This design was run with a modified .lib file in place of the original IHP SG13G2 PDK's. Gate delays, capacitances and power were changed (see the excerpt below), so these are not the results of the original IHP SG13G2. The PDK's .lef, .gds and wire RC files are unchanged.

File: src/rtl/dpram_wr_arb.sv
// rtl/dpram_wr_arb.sv - two-requester round-robin write arbiter for a frame RAM port A,
// with a full zero-fill clear sequence that takes priority over pending requests.
module dpram_wr_arb #(
  parameter int AW = 11,
  parameter int DW = 8
) (
  input  logic          clk,
  input  logic          reset,
  input  logic          r0_req,
  input  logic [AW-1:0] r0_addr,
  input  logic [DW-1:0] r0_data,
  output logic          r0_ack,
  input  logic          r1_req,
  input  logic [AW-1:0] r1_addr,
  input  logic [DW-1:0] r1_data,
  output logic          r1_ack,
  input  logic          clr_start,
  output logic          clr_busy,
  output logic          wea,
  output logic [AW-1:0] addra,
  output logic [DW-1:0] dia
);

  typedef enum logic [1:0] {IDLE, WR, CLR} state_t;

  state_t        state_q;
  logic          pend_q;
  logic          last_q;
  logic [AW-1:0] cnt_q;
  logic          wea_q;
  logic [AW-1:0] addra_q;
  logic [DW-1:0] dia_q;
  logic          r0_ack_q;
  logic          r1_ack_q;
  logic          clr_busy_q;

  logic          any_req_d;
  logic          grant1_d;

  // On a tie the requester that did not win last time gets the slot.
  always_comb begin
    any_req_d = r0_req | r1_req;
    grant1_d  = r1_req & (~r0_req | ~last_q);
  end

  always_ff @(posedge clk) begin
    if (reset) begin
      state_q    <= IDLE;
      pend_q     <= 1'b0;
      last_q     <= 1'b1;
      cnt_q      <= '0;
      wea_q      <= 1'b0;
      addra_q    <= '0;
      dia_q      <= '0;
      r0_ack_q   <= 1'b0;
      r1_ack_q   <= 1'b0;
      clr_busy_q <= 1'b0;
    end else begin
      wea_q    <= 1'b0;
      r0_ack_q <= 1'b0;
      r1_ack_q <= 1'b0;
      if (clr_start && state_q != CLR) begin
        pend_q     <= 1'b1;
        clr_busy_q <= 1'b1;
      end
      case (state_q)
        IDLE: begin
          if (pend_q) begin
            state_q    <= CLR;
            pend_q     <= clr_start;
            cnt_q      <= '0;
            wea_q      <= 1'b1;
            addra_q    <= '0;
            dia_q      <= '0;
            clr_busy_q <= 1'b1;
          end else if (any_req_d) begin
            state_q  <= WR;
            last_q   <= grant1_d;
            wea_q    <= 1'b1;
            addra_q  <= grant1_d ? r1_addr : r0_addr;
            dia_q    <= grant1_d ? r1_data : r0_data;
            r0_ack_q <= ~grant1_d;
            r1_ack_q <= grant1_d;
          end
        end
        WR: begin
          // Forced turnaround so a requester sees its ack before being sampled again.
          state_q <= IDLE;
        end
        CLR: begin
          if (cnt_q == {AW{1'b1}}) begin
            state_q    <= IDLE;
            clr_busy_q <= pend_q;
          end else begin
            cnt_q   <= cnt_q + 1'b1;
            wea_q   <= 1'b1;
            addra_q <= cnt_q + 1'b1;
            dia_q   <= '0;
          end
        end
        default: state_q <= IDLE;
      endcase
    end
  end

  assign wea      = wea_q;
  assign addra    = addra_q;
  assign dia      = dia_q;
  assign r0_ack   = r0_ack_q;
  assign r1_ack   = r1_ack_q;
  assign clr_busy = clr_busy_q;

endmodule

File: config.mk
export PLATFORM = ihp-sg13g2
export DESIGN_NAME = dpram_wr_arb
export DESIGN_NICKNAME = d
export VERILOG_FILES = /design/src/rtl/dpram_wr_arb.sv
export SDC_FILE = /design/constraint.sdc
export NUM_CORES = 1
export LEC_CHECK = 0
export BUFFER_PORTS_ARGS = -buffer_cell sg13g2_buf_2
export CORE_MARGIN = 20
export CORE_UTILIZATION = 30
export CTS_CLUSTER_SIZE = 8
export DETAILED_ROUTE_END_ITERATION = 6
export LIB_FILES = /design/modified/sg13g2_stdcell_typ_1p20V_25C.lib
export PLACE_DENSITY = 0.58
export REMOVE_ABC_BUFFERS = 1
export SLEW_MARGIN = 10
export SYNTH_ARGS = -nofsm -noshare
export SYNTH_HDL_FRONTEND = slang
export SYNTH_SLANG_ARGS = --single-unit
File: constraint.sdc
create_clock -name clk -period 1.25 [get_ports clk]
set_input_delay 0.0625 -clock clk [delete_from_list [all_inputs] [get_ports clk]]
set_output_delay 0.0625 -clock clk [all_outputs]
set_load 0.01 [all_outputs]
File: ihp-sg13g2_excerpts/config.mk
# Some lines of ihp-sg13g2/config.mk
# A value set with ?= is a default, which the design's own settings replace.
export DONT_USE_CELLS += \
sg13g2_lgcp_1 \
sg13g2_sighold \
sg13g2_slgcp_1 \
sg13g2_dfrbp_2
export IO_PLACER_V ?= Metal2
export IO_PLACER_H ?= Metal3
export CORE_MARGIN ?= 17.5
export PLACE_DENSITY ?= 0.65
export MIN_ROUTING_LAYER    ?= Metal2
export MAX_ROUTING_LAYER    ?= Metal5
File: ihp-sg13g2_excerpts/tech.lef
# Some lines of ihp-sg13g2/lef/sg13g2_tech.lef
LAYER Metal2
  TYPE ROUTING ;
  DIRECTION VERTICAL ;
  PITCH 0.48 ;
  WIDTH 0.20 ;
END Metal2
LAYER Metal3
  TYPE ROUTING ;
  DIRECTION HORIZONTAL ;
  PITCH 0.42 ;
  WIDTH 0.20 ;
END Metal3
LAYER Metal4
  TYPE ROUTING ;
  DIRECTION VERTICAL ;
  PITCH 0.48 ;
  WIDTH 0.20 ;
END Metal4
LAYER Metal5
  TYPE ROUTING ;
  DIRECTION HORIZONTAL ;
  PITCH 0.42 ;
  WIDTH 0.20 ;
END Metal5
# Some lines of ihp-sg13g2/lef/sg13g2_stdcell.lef
SITE CoreSite
  CLASS CORE ;
  SIZE 0.48 BY 3.78 ;
END CoreSite
File: ihp-sg13g2_excerpts/setRC.tcl
# Some lines of ihp-sg13g2/setRC.tcl
# kohm/um and pF/um, for estimates until the routed wires are extracted.
set_layer_rc -layer Metal2 -resistance 2.53519E-03 -capacitance 1.69121E-04
set_layer_rc -layer Metal3 -resistance 1.54329E-03 -capacitance 1.82832E-04
set_layer_rc -layer Metal4 -resistance 6.31424E-04 -capacitance 1.66454E-04
set_layer_rc -layer Metal5 -resistance 6.84051E-04 -capacitance 8.57431E-05
set_wire_rc -signal -resistance 2.07259E-03 -capacitance 1.73072E-04
set_wire_rc -clock -resistance 2.48603E-03 -capacitance 1.44812E-04
File: ihp-sg13g2_excerpts/modified/cells.lib
/* Modified .lib (not the original IHP SG13G2 values) */
/* Excerpt of the modified library that the flow read. Cells: for some kinds of gate, the type with
   the most instances after synthesis of run 1. It also covers part of the worst setup path after
   layout of run 1. Delay tables are given for some arcs of that path, cut to the rows and columns
   near its slews and loads. Of an arc's conditions, only those that set its delay on the path are
   kept. Further tables are examples, with their first few index points only. Other cells,
   attributes and tables are omitted. */
/* /design/modified/sg13g2_stdcell_typ_1p20V_25C.lib (modified) */
library (sg13g2_stdcell_typ_1p20V_25C) {
  delay_model : table_lookup;
  capacitive_load_unit (1,pf);
  leakage_power_unit : "1pW";
  time_unit : "1ns";
  voltage_unit : "1V";
  input_threshold_pct_fall : 50;
  input_threshold_pct_rise : 50;
  nom_voltage : 1.2;
  output_threshold_pct_fall : 50;
  output_threshold_pct_rise : 50;
  slew_lower_threshold_pct_fall : 20;
  slew_lower_threshold_pct_rise : 20;
  slew_upper_threshold_pct_fall : 80;
  slew_upper_threshold_pct_rise : 80;
  power_lut_template (POWER_7x7ds1) {
    variable_1 : input_transition_time;
    variable_2 : total_output_net_capacitance;
  }
  lu_table_template (TIMING_DELAY_7x7ds1) {
    variable_1 : input_net_transition;
    variable_2 : total_output_net_capacitance;
  }
  power_lut_template (passive_POWER_7x1ds1) {
    variable_1 : input_transition_time;
  }
  cell (sg13g2_a21oi_1) {
    area : 9.072;
    cell_leakage_power : 177.439;
    pin (Y) {
      direction : "output";
      function : "!((A1*A2)+B1)";
      internal_power () {
        related_pin : "B1";
        rise_power (POWER_7x7ds1) {
          index_1 ("0.0186, 0.0966");
          index_2 ("0.001, 0.0234");
          values ( \
            "0.00246935, 0.00296204", \
            "0.0024039, 0.00268801" \
          );
        }
      }
    }
    pin (A1) {
      direction : "input";
      capacitance : 0.00316462;
    }
    pin (A2) {
      direction : "input";
      capacitance : 0.00320196;
    }
    pin (B1) {
      direction : "input";
      capacitance : 0.0030222;
    }
  }
  cell (sg13g2_a22oi_1) {
    area : 10.8486;
    pin (Y) {
      direction : "output";
      function : "!((A1*A2)+(B1*B2))";
      timing () {
        related_pin : "A2";
        timing_sense : negative_unate;
        timing_type : combinational;
        when : "(A1 * B1)";
        cell_fall (TIMING_DELAY_7x7ds1) {
          index_1 ("0.0186, 0.0966");
          index_2 ("0.001, 0.0234");
          values ( \
            "0.0633808, 0.187791", \
            "0.102928, 0.236696" \
          );
        }
      }
    }
    pin (A1) {
      direction : "input";
      capacitance : 0.00325879;
    }
    pin (A2) {
      direction : "input";
      capacitance : 0.00325047;
    }
    pin (B1) {
      direction : "input";
      capacitance : 0.00318976;
    }
    pin (B2) {
      direction : "input";
      capacitance : 0.00316616;
    }
  }
  cell (sg13g2_and4_1) {
    area : 14.5152;
    cell_leakage_power : 139.756;
    pin (X) {
      direction : "output";
      function : "(A*B*C*D)";
      timing () {
        related_pin : "B";
        timing_sense : positive_unate;
        timing_type : combinational;
        cell_rise (TIMING_DELAY_7x7ds1) {
          index_1 ("0.0186, 0.0966");
          index_2 ("0.001, 0.0234, 0.039");
          values ( \
            "0.163306, 0.26982, 0.327377", \
            "0.201019, 0.307898, 0.366058" \
          );
        }
      }
    }
    pin (A) {
      direction : "input";
      capacitance : 0.0020617;
    }
    pin (B) {
      direction : "input";
      capacitance : 0.00217134;
    }
    pin (C) {
      direction : "input";
      capacitance : 0.00216734;
    }
    pin (D) {
      direction : "input";
      capacitance : 0.00217426;
    }
  }
  cell (sg13g2_buf_1) {
    area : 7.2576;
    cell_leakage_power : 144.515;
    pin (X) {
      direction : "output";
      function : "A";
    }
    pin (A) {
      direction : "input";
      capacitance : 0.00194652;
    }
  }
  cell (sg13g2_buf_2) {
    area : 9.072;
    pin (X) {
      direction : "output";
      function : "A";
      timing () {
        related_pin : "A";
        timing_sense : positive_unate;
        timing_type : combinational;
        cell_rise (TIMING_DELAY_7x7ds1) {
          index_1 ("0.0186, 0.0966, 0.174");
          index_2 ("0.001, 0.0468, 0.078");
          values ( \
            "0.0655999, 0.147656, 0.198861", \
            "0.109405, 0.192726, 0.243875", \
            "0.137748, 0.222802, 0.274029" \
          );
        }
      }
    }
    pin (A) {
      direction : "input";
      capacitance : 0.00225256;
    }
  }
  cell (sg13g2_dfrbpq_1) {
    area : 48.9888;
    cell_leakage_power : 449.254;
    pin (Q) {
      direction : "output";
      function : "IQ";
      timing () {
        related_pin : "CLK";
        timing_sense : non_unate;
        timing_type : rising_edge;
        cell_rise (TIMING_DELAY_7x7ds1) {
          index_1 ("0.0186, 0.0966");
          index_2 ("0.001, 0.0234");
          values ( \
            "0.164128, 0.232634", \
            "0.203577, 0.272687" \
          );
        }
      }
    }
    pin (CLK) {
      direction : "input";
      capacitance : 0.00193878;
      internal_power () {
        rise_power (passive_POWER_7x1ds1) {
          index_1 ("0.0186, 0.0966");
          values ( \
            "0.00784323, 0.00756895" \
          );
        }
      }
    }
    pin (D) {
      direction : "input";
      capacitance : 0.000993734;
    }
    pin (RESET_B) {
      direction : "input";
      capacitance : 0.00356066;
    }
    ff (IQ,IQN) {
      clear : "RESET_B'";
      clocked_on : "CLK";
      next_state : "D";
    }
  }
  cell (sg13g2_inv_1) {
    area : 5.4432;
    cell_leakage_power : 71.8236;
    pin (Y) {
      direction : "output";
      function : "!(A)";
      timing () {
        related_pin : "A";
        timing_sense : negative_unate;
        timing_type : combinational;
        cell_rise (TIMING_DELAY_7x7ds1) {
          index_1 ("0.0186, 0.0966, 0.174");
          index_2 ("0.001, 0.0234");
          values ( \
            "0.0168631, 0.0696155", \
            "0.0326634, 0.104451", \
            "0.0405566, 0.132045" \
          );
        }
      }
    }
    pin (A) {
      direction : "input";
      capacitance : 0.00232263;
    }
  }
  cell (sg13g2_mux2_1) {
    area : 18.144;
    cell_leakage_power : 307.924;
    pin (X) {
      direction : "output";
      function : "(!S*A0)+(S*A1)";
      timing () {
        related_pin : "A0";
        timing_sense : positive_unate;
        timing_type : combinational;
        cell_rise (TIMING_DELAY_7x7ds1) {
          index_1 ("0.0186, 0.0966, 0.174");
          index_2 ("0.001, 0.0234");
          values ( \
            "0.0668757, 0.126655", \
            "0.0969375, 0.156998", \
            "0.117394, 0.178211" \
          );
        }
      }
      internal_power () {
        related_pin : "S";
        rise_power (POWER_7x7ds1) {
          index_1 ("0.0186, 0.0966, 0.174");
          index_2 ("0.001, 0.0234, 0.039");
          values ( \
            "0.0087137, 0.00907908, 0.00910548", \
            "0.00862601, 0.00897286, 0.00902892", \
            "0.00859606, 0.00887494, 0.00893408" \
          );
        }
      }
    }
    pin (A0) {
      direction : "input";
      capacitance : 0.00300299;
    }
    pin (A1) {
      direction : "input";
      capacitance : 0.00311538;
    }
    pin (S) {
      direction : "input";
      capacitance : 0.00545433;
    }
  }
  cell (sg13g2_nand2_1) {
    area : 7.2576;
    cell_leakage_power : 132.43;
    pin (Y) {
      direction : "output";
      function : "!(A*B)";
    }
    pin (A) {
      direction : "input";
      capacitance : 0.00225103;
    }
    pin (B) {
      direction : "input";
      capacitance : 0.00232293;
    }
  }
  cell (sg13g2_nand3_1) {
    area : 9.072;
    pin (Y) {
      direction : "output";
      function : "!(A*B*C)";
      timing () {
        related_pin : "C";
        timing_sense : negative_unate;
        timing_type : combinational;
        cell_fall (TIMING_DELAY_7x7ds1) {
          index_1 ("0.0966, 0.174");
          index_2 ("0.001, 0.0234");
          values ( \
            "0.103616, 0.279704", \
            "0.124861, 0.312729" \
          );
        }
      }
    }
    pin (A) {
      direction : "input";
      capacitance : 0.00224622;
    }
    pin (B) {
      direction : "input";
      capacitance : 0.0023474;
    }
    pin (C) {
      direction : "input";
      capacitance : 0.00232375;
    }
  }
  cell (sg13g2_nor2_1) {
    area : 7.2576;
    cell_leakage_power : 119.41;
    pin (Y) {
      direction : "output";
      function : "!(A+B)";
      timing () {
        related_pin : "A";
        timing_sense : negative_unate;
        timing_type : combinational;
        cell_rise (TIMING_DELAY_7x7ds1) {
          index_1 ("0.0186, 0.0966");
          index_2 ("0.001, 0.0234");
          values ( \
            "0.0327194, 0.134875", \
            "0.0511763, 0.159151" \
          );
        }
      }
    }
    pin (A) {
      direction : "input";
      capacitance : 0.00243254;
    }
    pin (B) {
      direction : "input";
      capacitance : 0.00233525;
    }
  }
  cell (sg13g2_o21ai_1) {
    area : 9.072;
    cell_leakage_power : 170.964;
    pin (Y) {
      direction : "output";
      function : "!((A1+A2)*B1)";
      timing () {
        related_pin : "A1";
        timing_sense : negative_unate;
        timing_type : combinational;
        cell_rise (TIMING_DELAY_7x7ds1) {
          index_1 ("0.0186, 0.0966");
          index_2 ("0.001, 0.0234");
          values ( \
            "0.0521364, 0.174429", \
            "0.0743717, 0.199705" \
          );
        }
      }
    }
    pin (A1) {
      direction : "input";
      capacitance : 0.00273096;
    }
    pin (A2) {
      direction : "input";
      capacitance : 0.00270589;
    }
    pin (B1) {
      direction : "input";
      capacitance : 0.0025998;
    }
  }
  cell (sg13g2_or3_2) {
    area : 14.5152;
    cell_leakage_power : 228.316;
    pin (X) {
      direction : "output";
      function : "(A+B+C)";
      timing () {
        related_pin : "A";
        timing_sense : positive_unate;
        timing_type : combinational;
        cell_rise (TIMING_DELAY_7x7ds1) {
          index_1 ("0.0186, 0.0966, 0.174");
          index_2 ("0.001, 0.0468, 0.078");
          values ( \
            "0.0580856, 0.115538, 0.149801", \
            "0.0922311, 0.150235, 0.184399", \
            "0.116695, 0.176281, 0.210346" \
          );
        }
      }
    }
    pin (A) {
      direction : "input";
      capacitance : 0.00209441;
    }
    pin (B) {
      direction : "input";
      capacitance : 0.00204245;
    }
    pin (C) {
      direction : "input";
      capacitance : 0.00194134;
    }
  }
  cell (sg13g2_tiehi) {
    area : 7.2576;
    cell_leakage_power : 61.5501;
    pin (L_HI) {
      direction : "output";
      function : "1";
    }
  }
  cell (sg13g2_xnor2_1) {
    area : 14.5152;
    cell_leakage_power : 309.68;
    pin (Y) {
      direction : "output";
      function : "!(A^B)";
      timing () {
        related_pin : "B";
        timing_sense : non_unate;
        timing_type : combinational;
        cell_rise (TIMING_DELAY_7x7ds1) {
          index_1 ("0.0966, 0.174");
          index_2 ("0.001, 0.0234");
          values ( \
            "0.0505442, 0.144869", \
            "0.0624354, 0.167833" \
          );
        }
      }
    }
    pin (A) {
      direction : "input";
      capacitance : 0.00410391;
    }
    pin (B) {
      direction : "input";
      capacitance : 0.00371447;
    }
  }
}
Results with the modified .lib:
== Word level (Yosys, flattened, before mapping) ==
Index checks and enable logic that the tools add are counted.

* Flip-flop bits (word level): 38
* Bits of input ports: 43
* Output and inout bits: 23

* Add/sub/neg operators: 1
* Equality and inequality tests: 7
* Mux-type cells: 27
* Bitwise operators: 9
* Reductions and logical operators: 8

{| class="wikitable"
|+ Operators with widths
! kind !! number
|-
| $mux W11 || 5
|-
| $pmux W11 S2 || 2
|-
| $mux W8 || 4
|-
| $pmux W8 S2 || 1
|-
| $add A11 B1 Y11 const B || 1
|-
| $eq A11 B11 Y1 const B || 1
|-
| $mux W1 || 9
|-
| $reduce_and A3 Y1 || 3
|-
| $ne A2 B2 Y1 const B || 4
|-
| $mux W2 || 3
|-
| $not A1 Y1 || 6
|-
| $pmux W1 S2 || 2
|-
| $pmux W2 S2 || 1
|-
| $reduce_or A4 Y1 || 1
|-
| $ne A3 B3 Y1 const B || 1
|-
| $eq A2 B2 Y1 const B || 1
|-
| $logic_not A2 Y1 || 1
|-
| $or A1 B1 Y1 || 2
|-
| $reduce_and A2 Y1 || 1
|-
| $reduce_bool A2 Y1 || 1
|-
| $and A1 B1 Y1 || 1
|-
| $logic_and A1 B1 Y1 || 1
|}

== Longest topological paths before layout ==
Gate-level depths: netlist of run 1.

* Depth in word-level cells: 7
* Depth in mapped cells: 7
* Gate-level depth less buffers: 5

== Worst setup path after synthesis of run 1 ==
No wires, ideal clock.

* Path type: register -> register
* Start: register cnt_q[1]
* End: register dia_q[0] (netlist: dia[0])
* Data arrival time: 0.969 ns
* Required time: 1.112 ns
* Slack: 0.143 ns
* Cell stages (with the launch flop): 7
* Path buffers: 1
* Cells stage by stage: dfrbpq_1 > nand4_1 > nor4_2 > or3_2 > buf_8 > nand2_1 > a21oi_1

* Cells in the longest elaborated chain, start to end: 3

{| class="wikitable"
|+ RTL lines
! what !! RTL line !! text
|-
| start, declared || 29 || <nowiki>logic [AW-1:0] cnt_q;</nowiki>
|-
| start signal, assigned || 95 || <nowiki>cnt_q <= cnt_q + 1'b1;</nowiki>
|-
| $eq A11 B11 Y1 || 91 || <nowiki>if (cnt_q == {AW{1'b1}}) begin</nowiki>
|-
| $ne A2 B2 Y1 (no source line) || -- ||
|-
| $reduce_and A3 Y1 (no source line) || -- ||
|-
| end signal, assigned || 81 || <nowiki>dia_q <= grant1_d ? r1_data : r0_data;</nowiki>
|-
| end, declared || 32 || <nowiki>logic [DW-1:0] dia_q;</nowiki>
|}

Every way passes these cells.
A chain may end at the register's enable or synchronous reset.

== Worst setup path after layout of run 1 ==
* Start: register cnt_q[0]
* End: register addra_q[6] (netlist: addra[6])

* Cells in the longest elaborated chain, start to end: 3
* Elaborated cells on any way between the ends: 6
* Classes of those cells: add/sub (1); eq/ne (2); mux (2); reduce/logical (1)

{| class="wikitable"
|+ RTL lines
! what !! RTL line !! text
|-
| $add A11 B1 Y11 / $eq A11 B11 Y1 (equally long branches) || 97, 91 ||
|-
| $mux W11 / $ne A2 B2 Y1 (equally long branches) || -- ||
|-
| $pmux W11 S2 / $reduce_and A3 Y1 (equally long branches) || -- ||
|-
| end signal, assigned || 80 || <nowiki>addra_q <= grant1_d ? r1_addr : r0_addr;</nowiki>
|-
| end signal, assigned || 97 || <nowiki>addra_q <= cnt_q + 1'b1;</nowiki>
|-
| end, declared || 31 || <nowiki>logic [AW-1:0] addra_q;</nowiki>
|}

Parallel ways exist; a longest one is shown, timed or not. The select of a mux whose other input is x is not followed.

== Cells and area after synthesis of run 1, for the excerpt's cell types ==
{| class="wikitable"
|+ Cells by type
! library cell !! number !! area (µm²)
|-
| dfrbpq_1 || 38 || 1861.6
|-
| a21oi_1 || 29 || 263.1
|-
| mux2_1 || 19 || 344.7
|-
| o21ai_1 || 17 || 154.2
|-
| nor2_1 || 17 || 123.4
|-
| nand2_1 || 16 || 116.1
|-
| a22oi_1 || 15 || 162.7
|-
| nand3_1 || 11 || 99.8
|-
| buf_1 || 6 || 43.5
|-
| xnor2_1 || 5 || 72.6
|-
| buf_2 || 4 || 36.3
|-
| inv_1 || 4 || 21.8
|-
| or3_2 || 2 || 29.0
|-
| and4_1 || 1 || 14.5
|-
| tiehi || 1 || 7.3
|-
| types not in the excerpt (13) || 31 || 422.8
|-
| all cells || 216 || 3773.4
|}

== Slew, load and delay along the final worst setup path of run 1 ==
Extracted parasitics: loads include the wires, and delays are computed at the effective capacitance, not at the whole load.

* Path type: register -> register
* Clock arrival at the launching flip-flop: 0.2546 ns

{| class="wikitable"
|+ Arcs
! library cell !! arc !! edge in and out !! wire delay to the input (ns) !! input transition (ns) !! output load (pF) !! arc delay (ns)
|-
| dfrbpq_1 || CLK -> Q || rise -> rise || 0.0000 || 0.0454 || 0.0085 || 0.2006
|-
| buf_2 || A -> X || rise -> rise || 0.0001 || 0.0465 || 0.0220 || 0.1189
|-
| and4_1 || B -> X || rise -> rise || 0.0001 || 0.0643 || 0.0140 || 0.2474
|-
| nand3_1 || C -> Y || rise -> fall || 0.0002 || 0.1019 || 0.0074 || 0.1555
|-
| xnor2_1 || B -> Y || fall -> rise || 0.0001 || 0.1201 || 0.0095 || 0.0911
|-
| a22oi_1 || A2 -> Y || rise -> fall || 0.0001 || 0.0777 || 0.0039 || 0.1104
|-
| a21oi_1 || A2 -> Y || fall -> rise || 0.0000 || 0.1072 || 0.0020 || 0.1201
|}

* Data arrival time: 1.2991 ns
* Required time: 1.3740 ns
* Slack: 0.0749 ns

Results with the modified .lib:
==> results of run 1 <==
-- flip-flops by register name (all words and copies together) (netlist names) --
register  count
addra        11
cnt_q        11
dia           8
state_q       2
clr_busy      1
last_q        1
pend_q        1
r0_ack        1
r1_ack        1
wea           1
-- cells in the mapped netlist, drive strengths merged --
library cell  instances  area [um^2]
and4                  1         14.5
nand4                 5         54.4
nor3                  4         43.5
and2                  1         9.07
and3                  1         12.7
buf                  17          218
nand3                11         99.8
nor2b                 2         18.1
inv                   4         21.8
tiehi                 1         7.26
or3                   2         29.0
dfrbpq               38         1860
o21ai                17          154
xnor2                 5         72.6
nor2                 17          123
mux2                 19          345
nand2b                1         9.07
a21oi                29          263
nand2                17          127
xor2                  5         72.6
nor4                  4         54.4
a22oi                15          163
-- per-layer routing --
| metal | vias up | share of wire, % |
|---|---|---|
| Metal1 | 1043 | - |
| Metal2 | 810 | 51 |
| Metal3 | 23 | 48 |
| Metal4 | 0 | 1.6 |
| Metal5 | - | 0 |
-- placed cells by master, fill, tap and decap left out, drive strengths merged --
cell,synthesis,layout
nor2b,2,2
a21oi,29,29
nand4,5,5
and4,1,1
inv,4,4
a22oi,15,15
xnor2,5,5
o21ai,17,17
mux2,19,19
or3,2,2
nor4,4,4
nor2,17,17
nand2,17,17
tiehi,1,38
and3,1,1
xor2,5,5
nand3,11,11
nand2b,1,1
dfrbpq,38,38
nor3,4,4
and2,1,1
buf,17,118
-- stage by stage --
step           instance area (um^2)  TNS (ns)  util (%)  power, mW
6_report                       4890         0      41.3       2.11
5_1_grt                        4890   -0.0472      41.3       2.23
4_1_cts                        4800         0      40.6       2.12
3_5_place_dp                   4660         0      39.3       1.67
3_3_place_gp                   4660         0      39.3       1.67
2_1_floorplan                  3820     -2.38         -       1.50
-- power groups by stage --
| stage | Combinational [mW] | Sequential, mW | Clock, mW |
|---|---|---|---|
| finish | 0.385 | 1.28 | 0.437 |
| global route | 0.434 | 1.29 | 0.507 |
| CTS | 0.376 | 1.28 | 0.462 |
| detailed placement | 0.374 | 1.30 | 0 |
| global placement | 0.372 | 1.30 | 0 |
| floorplan | 0.185 | 1.31 | 0 |
-- worst paths after layout --
path / start / end / depth (start not counted)
setup / recovery: cnt_q[0]$_SDFFE_PP0P_ / addra[6]$_SDFFE_PP0P_ / 6
hold / removal: clr_start / pend_q$_SDFF_PP0_ / 3
setup reg to reg: cnt_q[0]$_SDFFE_PP0P_ / addra[6]$_SDFFE_PP0P_ / 6
hold reg to reg: pend_q$_SDFF_PP0_ / state_q[0]$_SDFFE_PP0P_ / 1
-- cells by family (layout without fill, tap and decap cells) --
group | count (synthesis) | after routing | share of synthesized area, %
and+or+nand+nor | 66 | 66 | 15.8
AOI/OAI and AO/OA | 61 | 61 | 15.4
DFF | 38 | 38 | 49.3
buffers and inverters | 21 | 122 | 6.35
muxes | 19 | 19 | 9.14
xor gates and xnor gates | 10 | 10 | 3.85
other | 1 | 38 | 0.192
-- repair_timing --
item | in CTS | in global routing
resized for setup | 0 | 10
setup buffers | 0 | 9
hold buffers | 0 | 0
setup endpoints to repair | 0 | 16
-- layout make-up --
type | instances | share of cell area, %
Clock buffer | 11 | 2.97
Tie cell | 38 | 5.64
Sequential cell | 38 | 38.1
Timing Repair Buffer | 107 | 18.7
Inverter | 4 | 0.445
Multi-Input combinational cell | 156 | 34.1
-- worst reg2reg max path, delay by kind of cell, from the launching register on --
| family | cells | stage delay [ns] |
|---|---|---|
| buffers and inverters | 1 | 0.12 |
| DFF | 1 | 0.20 |
| AOI/OAI and AO/OA | 2 | 0.23 |
| and+or+nand+nor | 2 | 0.41 |
| xor gates and xnor gates | 1 | 0.09 |
==> impl_metrics.csv, run 1 <==
group,metric,value,unit
outcome,status,"finished, final reports clean",
logic_synthesis,avgSynthCellArea,17.5,um^2
clocking,clock_path_buffers,2,
placement,portBuffers,65,
critical_path,timing.critical_path.cells,"buf_2, and4_1, nand3_1, xnor2_1, a22oi_1, a21oi_1",
power_and_ir_drop,p_sw,482,uW
drt,wl_metal3,3.96,mm
clocking,htreeDepth,3,
run,drv_cap,0,
clocking,root_buffer,"buf_4",
floorplan,core,0.0118,mm^2
drt,postRouteAntennaNets,0,
grt,grt_max_degree,9,
grt,gr-usage-metal3,8.56,%
clocking,clock_latency,0.25,ns
power_and_ir_drop,p_seq_share,61.0,%
placement,post-place-cells,334,
power_and_ir_drop,p_leak,485,nW
logic_synthesis,netlist_instances,216,
logic_synthesis,ys_ff_latch,38,
floorplan,die_x,152,um
power_and_ir_drop,peakVddDrop,0.00555,V
critical_path,crit_arrival,1.30,ns
floorplan,die_h,152,um
grt,antenna_found_initial,0,
drt,metal2Wirelength,4.20,mm
floorplan,taps,0,
power_and_ir_drop,p_per_area,431,mW/mm^2
critical_path,cp_top_family,"simple AND/OR/NAND/NOR gates",
timing,timing.final.ws_setup,0.0749,ns
final_layout,fill_cells,779,
drt,first_iter_violations,45,
critical_path,crit_type,"flop to flop",
grt,grt_pass1_vias,1963,
placement,dp_hpwl,6.74,mm
logic_synthesis,ys_types,28,
worst_hold_path,hp-class,"input port to flop",
power_and_ir_drop,cellInternalPower,1.62,mW
final_layout,layout.cells.non_filler,354,
critical_path,worstPathRequired,1.37,ns
clocking,clkSinkCount,38,
grt,gr-total-overflow,0,
logic_synthesis,yosysWarnings,1,
drt,routed_wl,8.29,mm
drt,metal4_length,134,um
floorplan,fp.dieArea,0.0232,mm^2
floorplan,num_io_pins,66,
timing,fanout_violations,0,
final_layout,nets,397,
timing,max_freq,851,MHz
drt,vias,1876,
critical_path,critPathMaxStageDelay,0.25,ns
clocking,cts_buffers,9,
timing,tightest_slew,0.216,ns
grt,grt_use_metal4,0,%
timing,slew_viol_final,0,
grt,grt_pass1_wl,12.5,mm
drt,via_per_inst,5.30,
logic_synthesis,ys_seq_area_share,49.3,%
timing,post-route-period-util,94.0,%
power_and_ir_drop,pwr-share-comb,18.3,%
placement,routabilityCongestion,0.568,
critical_path,crit_path_end_kind,"flop",
final_layout,drive_above_1_share,26.0,%
timing,hold_viol_final,0,
timing,relSlewSlack,91.4,%
clocking,clk_pin_slew,0.05,ns
critical_path,path_buf_inv,1,
timing,finClkSkew,0.00403,ns
final_layout,ff_latch_area,0.00186,mm^2
timing,period_minus_slack,1.18,ns
drt,drt-pass1-iter-count,4,
critical_path,r2r_slack,0.07,ns
timing,hold_slack,0.0252,ns
grt,gr-usage-metal2,11.2,%
logic_synthesis,syn_area,0.00377,mm^2
floorplan,num_rows,28,
final_layout,n_antenna_cell,0,
drt,wl_per_cell,23.4,um
drt,drc,0,
final_layout,multiInputGateArea,0.00167,mm^2
power_and_ir_drop,clkPwrFrac,20.7,%
floorplan,start_util,31.9,%
placement,place_ws,0.0395,ns
timing,setup_violations,0,
critical_path,critPathSlowestCell,"and4_1",
grt,track_usage,4.88,%
clocking,cts_tree,"done",
power_and_ir_drop,switching_share,22.9,%
final_layout,syn_to_final_growth,29.6,%
grt,grt.busiest_layer,"Metal2",
critical_path,crit_path_max_fanout,6,
critical_path,cp-start-kind,"flop",
Note: power is estimated with default switching activity, not from simulation.
==> run 2: changes to the inputs <==
--- a/config.mk
+++ b/config.mk
@@ -10,6 +10,7 @@
 export CORE_UTILIZATION = 30
 export CTS_CLUSTER_SIZE = 8
 export DETAILED_ROUTE_END_ITERATION = 6
+export HOLD_SLACK_MARGIN = 0.05
 export LIB_FILES = /design/modified/sg13g2_stdcell_typ_1p20V_25C.lib
 export PLACE_DENSITY = 0.58
 export REMOVE_ABC_BUFFERS = 1
Results with the modified .lib:
==> impl_metrics.csv, run 2 (synthesis gave the netlist of run 1 again) <==
group,metric,value,unit
final_layout,mostFrequentLayoutCells,"buf_2, dfrbpq_1, tiehi",
grt,grt_pass1_vias,1970,
placement,routabilityCongestion,0.568,
outcome,status,"finished, final reports clean",
drt,wl_metal3,3.97,mm
power_and_ir_drop,clkPwrFrac,20.7,%
run,drv_cap,0,
critical_path,r2r_end,"addra[6]$_SDFFE_PP0P_",
final_layout,layout_commonest_cell,"buf_2",
floorplan,die_h,152,um
drt,metal4_length,128,um
drt,first_iter_violations,62,
critical_path,worstPathRequired,1.37,ns
critical_path,endpoint,"addra[6]$_SDFFE_PP0P_",
final_layout,drive_above_1_share,25.4,%
critical_path,crit_path_end_kind,"flop",
drt,metal2Wirelength,4.29,mm
critical_path,crit_path_max_fanout,6,
drt,drt-pass1-iter-count,4,
critical_path,cp-start-kind,"flop",
placement,dpl_cell_area,0.00466,mm^2
critical_path,worstRegToRegCells,6,
grt,track_usage,4.91,%
drt,routed_wl,8.41,mm
timing,period_minus_slack,1.18,ns
power_and_ir_drop,switching_share,22.9,%
drt,drc,0,
power_and_ir_drop,peakVddDrop,0.00900,V
final_layout,syn_to_final_growth,31.2,%
power_and_ir_drop,p_leak,482,nW
clocking,clkSinkCount,38,
power_and_ir_drop,p_seq_share,60.8,%
timing,finClkSkew,0.00459,ns
drt,via_per_inst,5.25,
power_and_ir_drop,pwr-share-comb,18.5,%
timing,max_freq,851,MHz
critical_path,crit_path_start,"cnt_q[0]$_SDFFE_PP0P_",
placement,dp_hpwl,6.74,mm
clocking,clock_latency,0.25,ns
drt,postRouteAntennaNets,0,
timing,setup_violations,0,
floorplan,num_rows,28,
floorplan,die_x,152,um
final_layout,nets,401,
timing,hold_viol_final,0,
worst_hold_path,hp-class,"input port to flop",
final_layout,layout.cells.non_filler,358,
critical_path,r2r-start,"cnt_q[0]$_SDFFE_PP0P_",
grt,grt_pass1_wl,12.6,mm
drt,vias,1881,
final_layout,n_antenna_cell,0,
timing,post-route-period-util,94.0,%
critical_path,crit_type,"flop to flop",
placement,portBuffers,65,
power_and_ir_drop,cellInternalPower,1.63,mW
clocking,htreeDepth,3,
clocking,cts_buffers,9,
placement,post-place-cells,334,
clocking,root_buffer,"buf_4",
clocking,clk_pin_slew,0.05,ns
timing,relSlewSlack,91.2,%
floorplan,num_io_pins,66,
critical_path,crit_arrival,1.30,ns
timing,slew_viol_final,0,
power_and_ir_drop,p_per_area,426,mW/mm^2
grt,gr-total-overflow,0,
floorplan,start_util,31.9,%
floorplan,taps,0,
timing,fanout_violations,0,
drt,wl_per_cell,23.5,um
clocking,cts_tree,"done",
clocking,clock_path_buffers,2,
critical_path,r2r_slack,0.07,ns
grt,grt_max_degree,9,
floorplan,core,0.0118,mm^2
timing,tightest_slew,0.220,ns
floorplan,fp.dieArea,0.0232,mm^2
power_and_ir_drop,p_sw,484,uW
grt,antenna_found_initial,0,
final_layout,stdcell_area,0.00495,mm^2
[run 2: power by group through the flow]
stage	combinational, mW	clock [mW]	sequential [mW]
2_1_floorplan	0.185	0	1.31
3_3_place_gp	0.372	0	1.30
3_5_place_dp	0.374	0	1.30
4_1_cts	0.382	0.462	1.28
5_1_grt	0.439	0.507	1.29
6_report	0.391	0.437	1.28
[run 2: layer usage]
metal	up-vias	global-route usage (%)	share of wire, %
Metal1	1052	-	-
Metal2	804	11.3	51
Metal3	23	8.59	47
Metal4	2	0	1.5
Metal5	-	0	0.30
[run 2: timing repair]
action | 4_1_cts | 5_1_grt
resized for setup | 0 | 9
hold buffers | 4 | 0
setup buffers | 0 | 9
endpoints found under the hold margin | 5 | 0
endpoints found under the setup margin | 0 | 16
[run 2: how the worst min path moves through the flow]
| stage | from | slack (ns) | to | cells after the start |
|---|---|---|---|---|
| final | r1_req | 0.07 | last_q$_SDFFE_PP1P_ | 3 |
| after global routing | r1_req | 0.05 | last_q$_SDFFE_PP1P_ | 3 |
| after CTS | r1_req | 0.05 | last_q$_SDFFE_PP1P_ | 3 |
| after detailed placement | clr_start | 0.29 | pend_q$_SDFF_PP0_ | 3 |
| after global placement | clr_start | 0.29 | pend_q$_SDFF_PP0_ | 3 |
| after floorplan | reset | 0.11 | cnt_q[0]$_SDFFE_PP0P_ | 1 |
[run 2: layout make-up]
cell class / instances / area (um^2)
multi-input cells: 156 / 1670
fillers: 776 / 6880
repair buffers: 111 / 980
inverters: 4 / 21.8
flip-flops and latches: 38 / 1860
tie cells: 38 / 276
clock buffers: 11 / 145
[run 2: worst max-delay path, cell delays in order (launching register included)]
cell      delay, ns
dfrbpq_1       0.20
buf_2          0.12
and4_1         0.25
nand3_1        0.16
xnor2_1        0.09
a22oi_1        0.11
a21oi_1        0.12
[run 2: stage by stage]
step / TNS (ns) / total power, mW / setup slack (ns) / hold WS (ns) / util (%)
after CTS: 0 / 2.13 / 0.0169 / 0.0503 / 41.1
after floorplan: -2.38 / 1.50 / -0.141 / 0.114 / -
after detailed placement: 0 / 1.67 / 0.0395 / 0.288 / 39.3
final: 0 / 2.11 / 0.0746 / 0.0730 / 41.8
after global routing: -0.0472 / 2.24 / -0.0401 / 0.0501 / 41.8
after global placement: 0 / 1.67 / 0.0535 / 0.289 / 39.3
==> run 3: changes to the inputs <==
--- a/config.mk
+++ b/config.mk
@@ -8,6 +8,7 @@
 export BUFFER_PORTS_ARGS = -buffer_cell sg13g2_buf_2
 export CORE_MARGIN = 20
 export CORE_UTILIZATION = 30
+export CTS_BUF_LIST = sg13g2_buf_8
 export CTS_CLUSTER_SIZE = 8
 export DETAILED_ROUTE_END_ITERATION = 6
 export HOLD_SLACK_MARGIN = 0.05
Results with the modified .lib:
==> impl_metrics.csv, run 3 (synthesis gave the netlist of run 1 again) <==
group,metric,value,unit
final_layout,drive_above_1_share,26.3,%
power_and_ir_drop,clkPwrFrac,28.4,%
grt,antenna_found_initial,0,
grt,grt_max_degree,9,
power_and_ir_drop,cellInternalPower,1.81,mW
final_layout,n_antenna_cell,0,
clocking,htreeDepth,3,
drt,metal2Wirelength,4.21,mm
power_and_ir_drop,p_leak,487,nW
floorplan,die_h,152,um
timing,max_freq,875,MHz
drt,postRouteAntennaNets,0,
power_and_ir_drop,switching_share,22.4,%
clocking,hold_buffers,0,
drt,wl_per_cell,23.5,um
power_and_ir_drop,p_sw,522,uW
placement,dp_hpwl,6.74,mm
clocking,root_buffer,"buf_8",
critical_path,critPathMaxStageDelay,0.20,ns
placement,routabilityCongestion,0.568,
clocking,clock_path_buffers,2,
timing,setup_violations,0,
power_and_ir_drop,pwr-share-comb,16.3,%
floorplan,num_io_pins,66,
clocking,clock_latency,0.19,ns
critical_path,critPathSlowestCell,"nand4_1",
timing,slew_viol_final,0,
final_layout,layout_commonest_cell,"buf_2",
clocking,cts_buffers,9,
drt,drt-pass1-iter-count,4,
placement,portBuffers,65,
final_layout,ff_latch_area,0.00186,mm^2
timing,grt_setup_unrepaired,"false",
floorplan,num_rows,28,
critical_path,crit_path_max_fanout,4,
timing,period_minus_slack,1.14,ns
timing,fanout_violations,0,
drt,wl_metal3,3.96,mm
critical_path,crit_arrival,1.20,ns
critical_path,cp-start-kind,"flop",
drt,metal4_length,43,um
critical_path,timing.critical_path.cells,"nand4_1, buf_1, nor3_1, xor2_1, a22oi_1, a21oi_1",
final_layout,multiInputGateArea,0.00167,mm^2
grt,grt_pass1_wl,12.6,mm
drt,via_per_inst,5.31,
critical_path,crit_path_end_kind,"flop",
final_layout,fill_cells,768,
run,drv_cap,0,
floorplan,fp.dieArea,0.0232,mm^2
timing,hold_viol_final,0,
final_layout,layout.cells.non_filler,350,
grt,track_usage,4.91,%
critical_path,path_buf_inv,1,
power_and_ir_drop,peakVddDrop,0.00420,V
worst_hold_path,hp-class,"input port to flop",
floorplan,die_x,152,um
floorplan,core,0.0118,mm^2
clocking,clkSinkCount,38,
power_and_ir_drop,p_seq_share,55.3,%
clocking,clk_pin_slew,0.03,ns
floorplan,start_util,31.9,%
power_and_ir_drop,p_total,2.33,mW
critical_path,worstPathRequired,1.31,ns
timing,tightest_slew,0.214,ns
outcome,status,"finished, final reports clean",
drt,drc,0,
clocking,cts_tree,"done",
final_layout,mostFrequentLayoutCells,"buf_2, dfrbpq_1, tiehi",
timing,relSlewSlack,91.5,%
drt,first_iter_violations,44,
final_layout,syn_to_final_growth,30.9,%
placement,post-place-cells,334,
grt,grt_pass1_vias,1970,
drt,routed_wl,8.22,mm
drt,vias,1860,
final_layout,nets,393,
grt,gr-total-overflow,0,
floorplan,taps,0,
timing,finClkSkew,0.00181,ns
critical_path,crit_type,"flop to flop",
power_and_ir_drop,p_per_area,472,mW/mm^2
critical_path,cp_top_family,"simple AND/OR/NAND/NOR gates",
timing,post-route-period-util,91.4,%
==> run 3: cell count changes in the layout (fill, tap and decap cells not counted) <==
cell and change:
dlygate4sd3_1 -4, buf_4 -9, buf_1 -7, inv_1 +2, buf_2 +1, buf_8 +9
==> run 3: worst reg2reg max path, stage delays in order (launching register included) <==
cell      delay, ns
dfrbpq_1       0.19
nand4_1        0.20
buf_1          0.17
nor3_1         0.09
xor2_1         0.12
a22oi_1        0.12
a21oi_1        0.11
==> run 3: final timing paths <==
| check | start | to | slack (ns) | cells past startpoint |
|---|---|---|---|---|
| worst max-delay path | cnt_q[3]$_SDFFE_PP0P_ | addra[9]$_SDFFE_PP0P_ | 0.11 | 6 |
| worst min-delay path | clr_start | pend_q$_SDFF_PP0_ | 0.09 | 3 |
| worst max register to register | cnt_q[3]$_SDFFE_PP0P_ | addra[9]$_SDFFE_PP0P_ | 0.11 | 6 |
| worst min register to register | pend_q$_SDFF_PP0_ | state_q[0]$_SDFFE_PP0P_ | 0.32 | 1 |
==> run 3: power groups by stage <==
stage / Clock, mW / Combinational, mW / Sequential, mW
2_1_floorplan: 0 / 0.185 / 1.31
3_3_place_gp: 0 / 0.372 / 1.30
3_5_place_dp: 0 / 0.374 / 1.30
4_1_cts: 0.686 / 0.376 / 1.29
5_1_grt: 0.731 / 0.428 / 1.30
6_report: 0.662 / 0.380 / 1.29
==> run 3: what timing repair did <==
action	CTS	global route
setup buffers	0	5
resized for setup	0	10
endpoints found under the setup margin	0	14
==> run 3: final cells by class <==
| cell class | count | area share (%) |
|---|---|---|
| sequential | 38 | 37.7 |
| multi-input combinational | 156 | 33.8 |
| timing repair buffer | 103 | 18.0 |
| tie | 38 | 5.58 |
| clock buffer | 9 | 4.30 |
| inverter | 4 | 0.441 |
| clock inverter | 2 | 0.220 |
==> run 3: per-stage QoR <==
stage	TNS [ns]	instance area, um^2	setup slack, ns	hold slack, ns	util, %
6_report	0	4940	0.107	0.0900	41.7
3_3_place_gp	0	4660	0.0535	0.289	39.3
2_1_floorplan	-2.38	3820	-0.141	0.114	-
3_5_place_dp	0	4660	0.0395	0.288	39.3
5_1_grt	0	4940	0.00458	0.0835	41.7
4_1_cts	0	4880	0.0251	0.0812	41.2
==> run 3: metal layers <==
metal | share of wire, % | track usage [%]
Metal3 | 48 | 8.66
Metal2 | 51 | 11.2
Metal4 | 0.52 | 0
Metal5 | 0 | 0
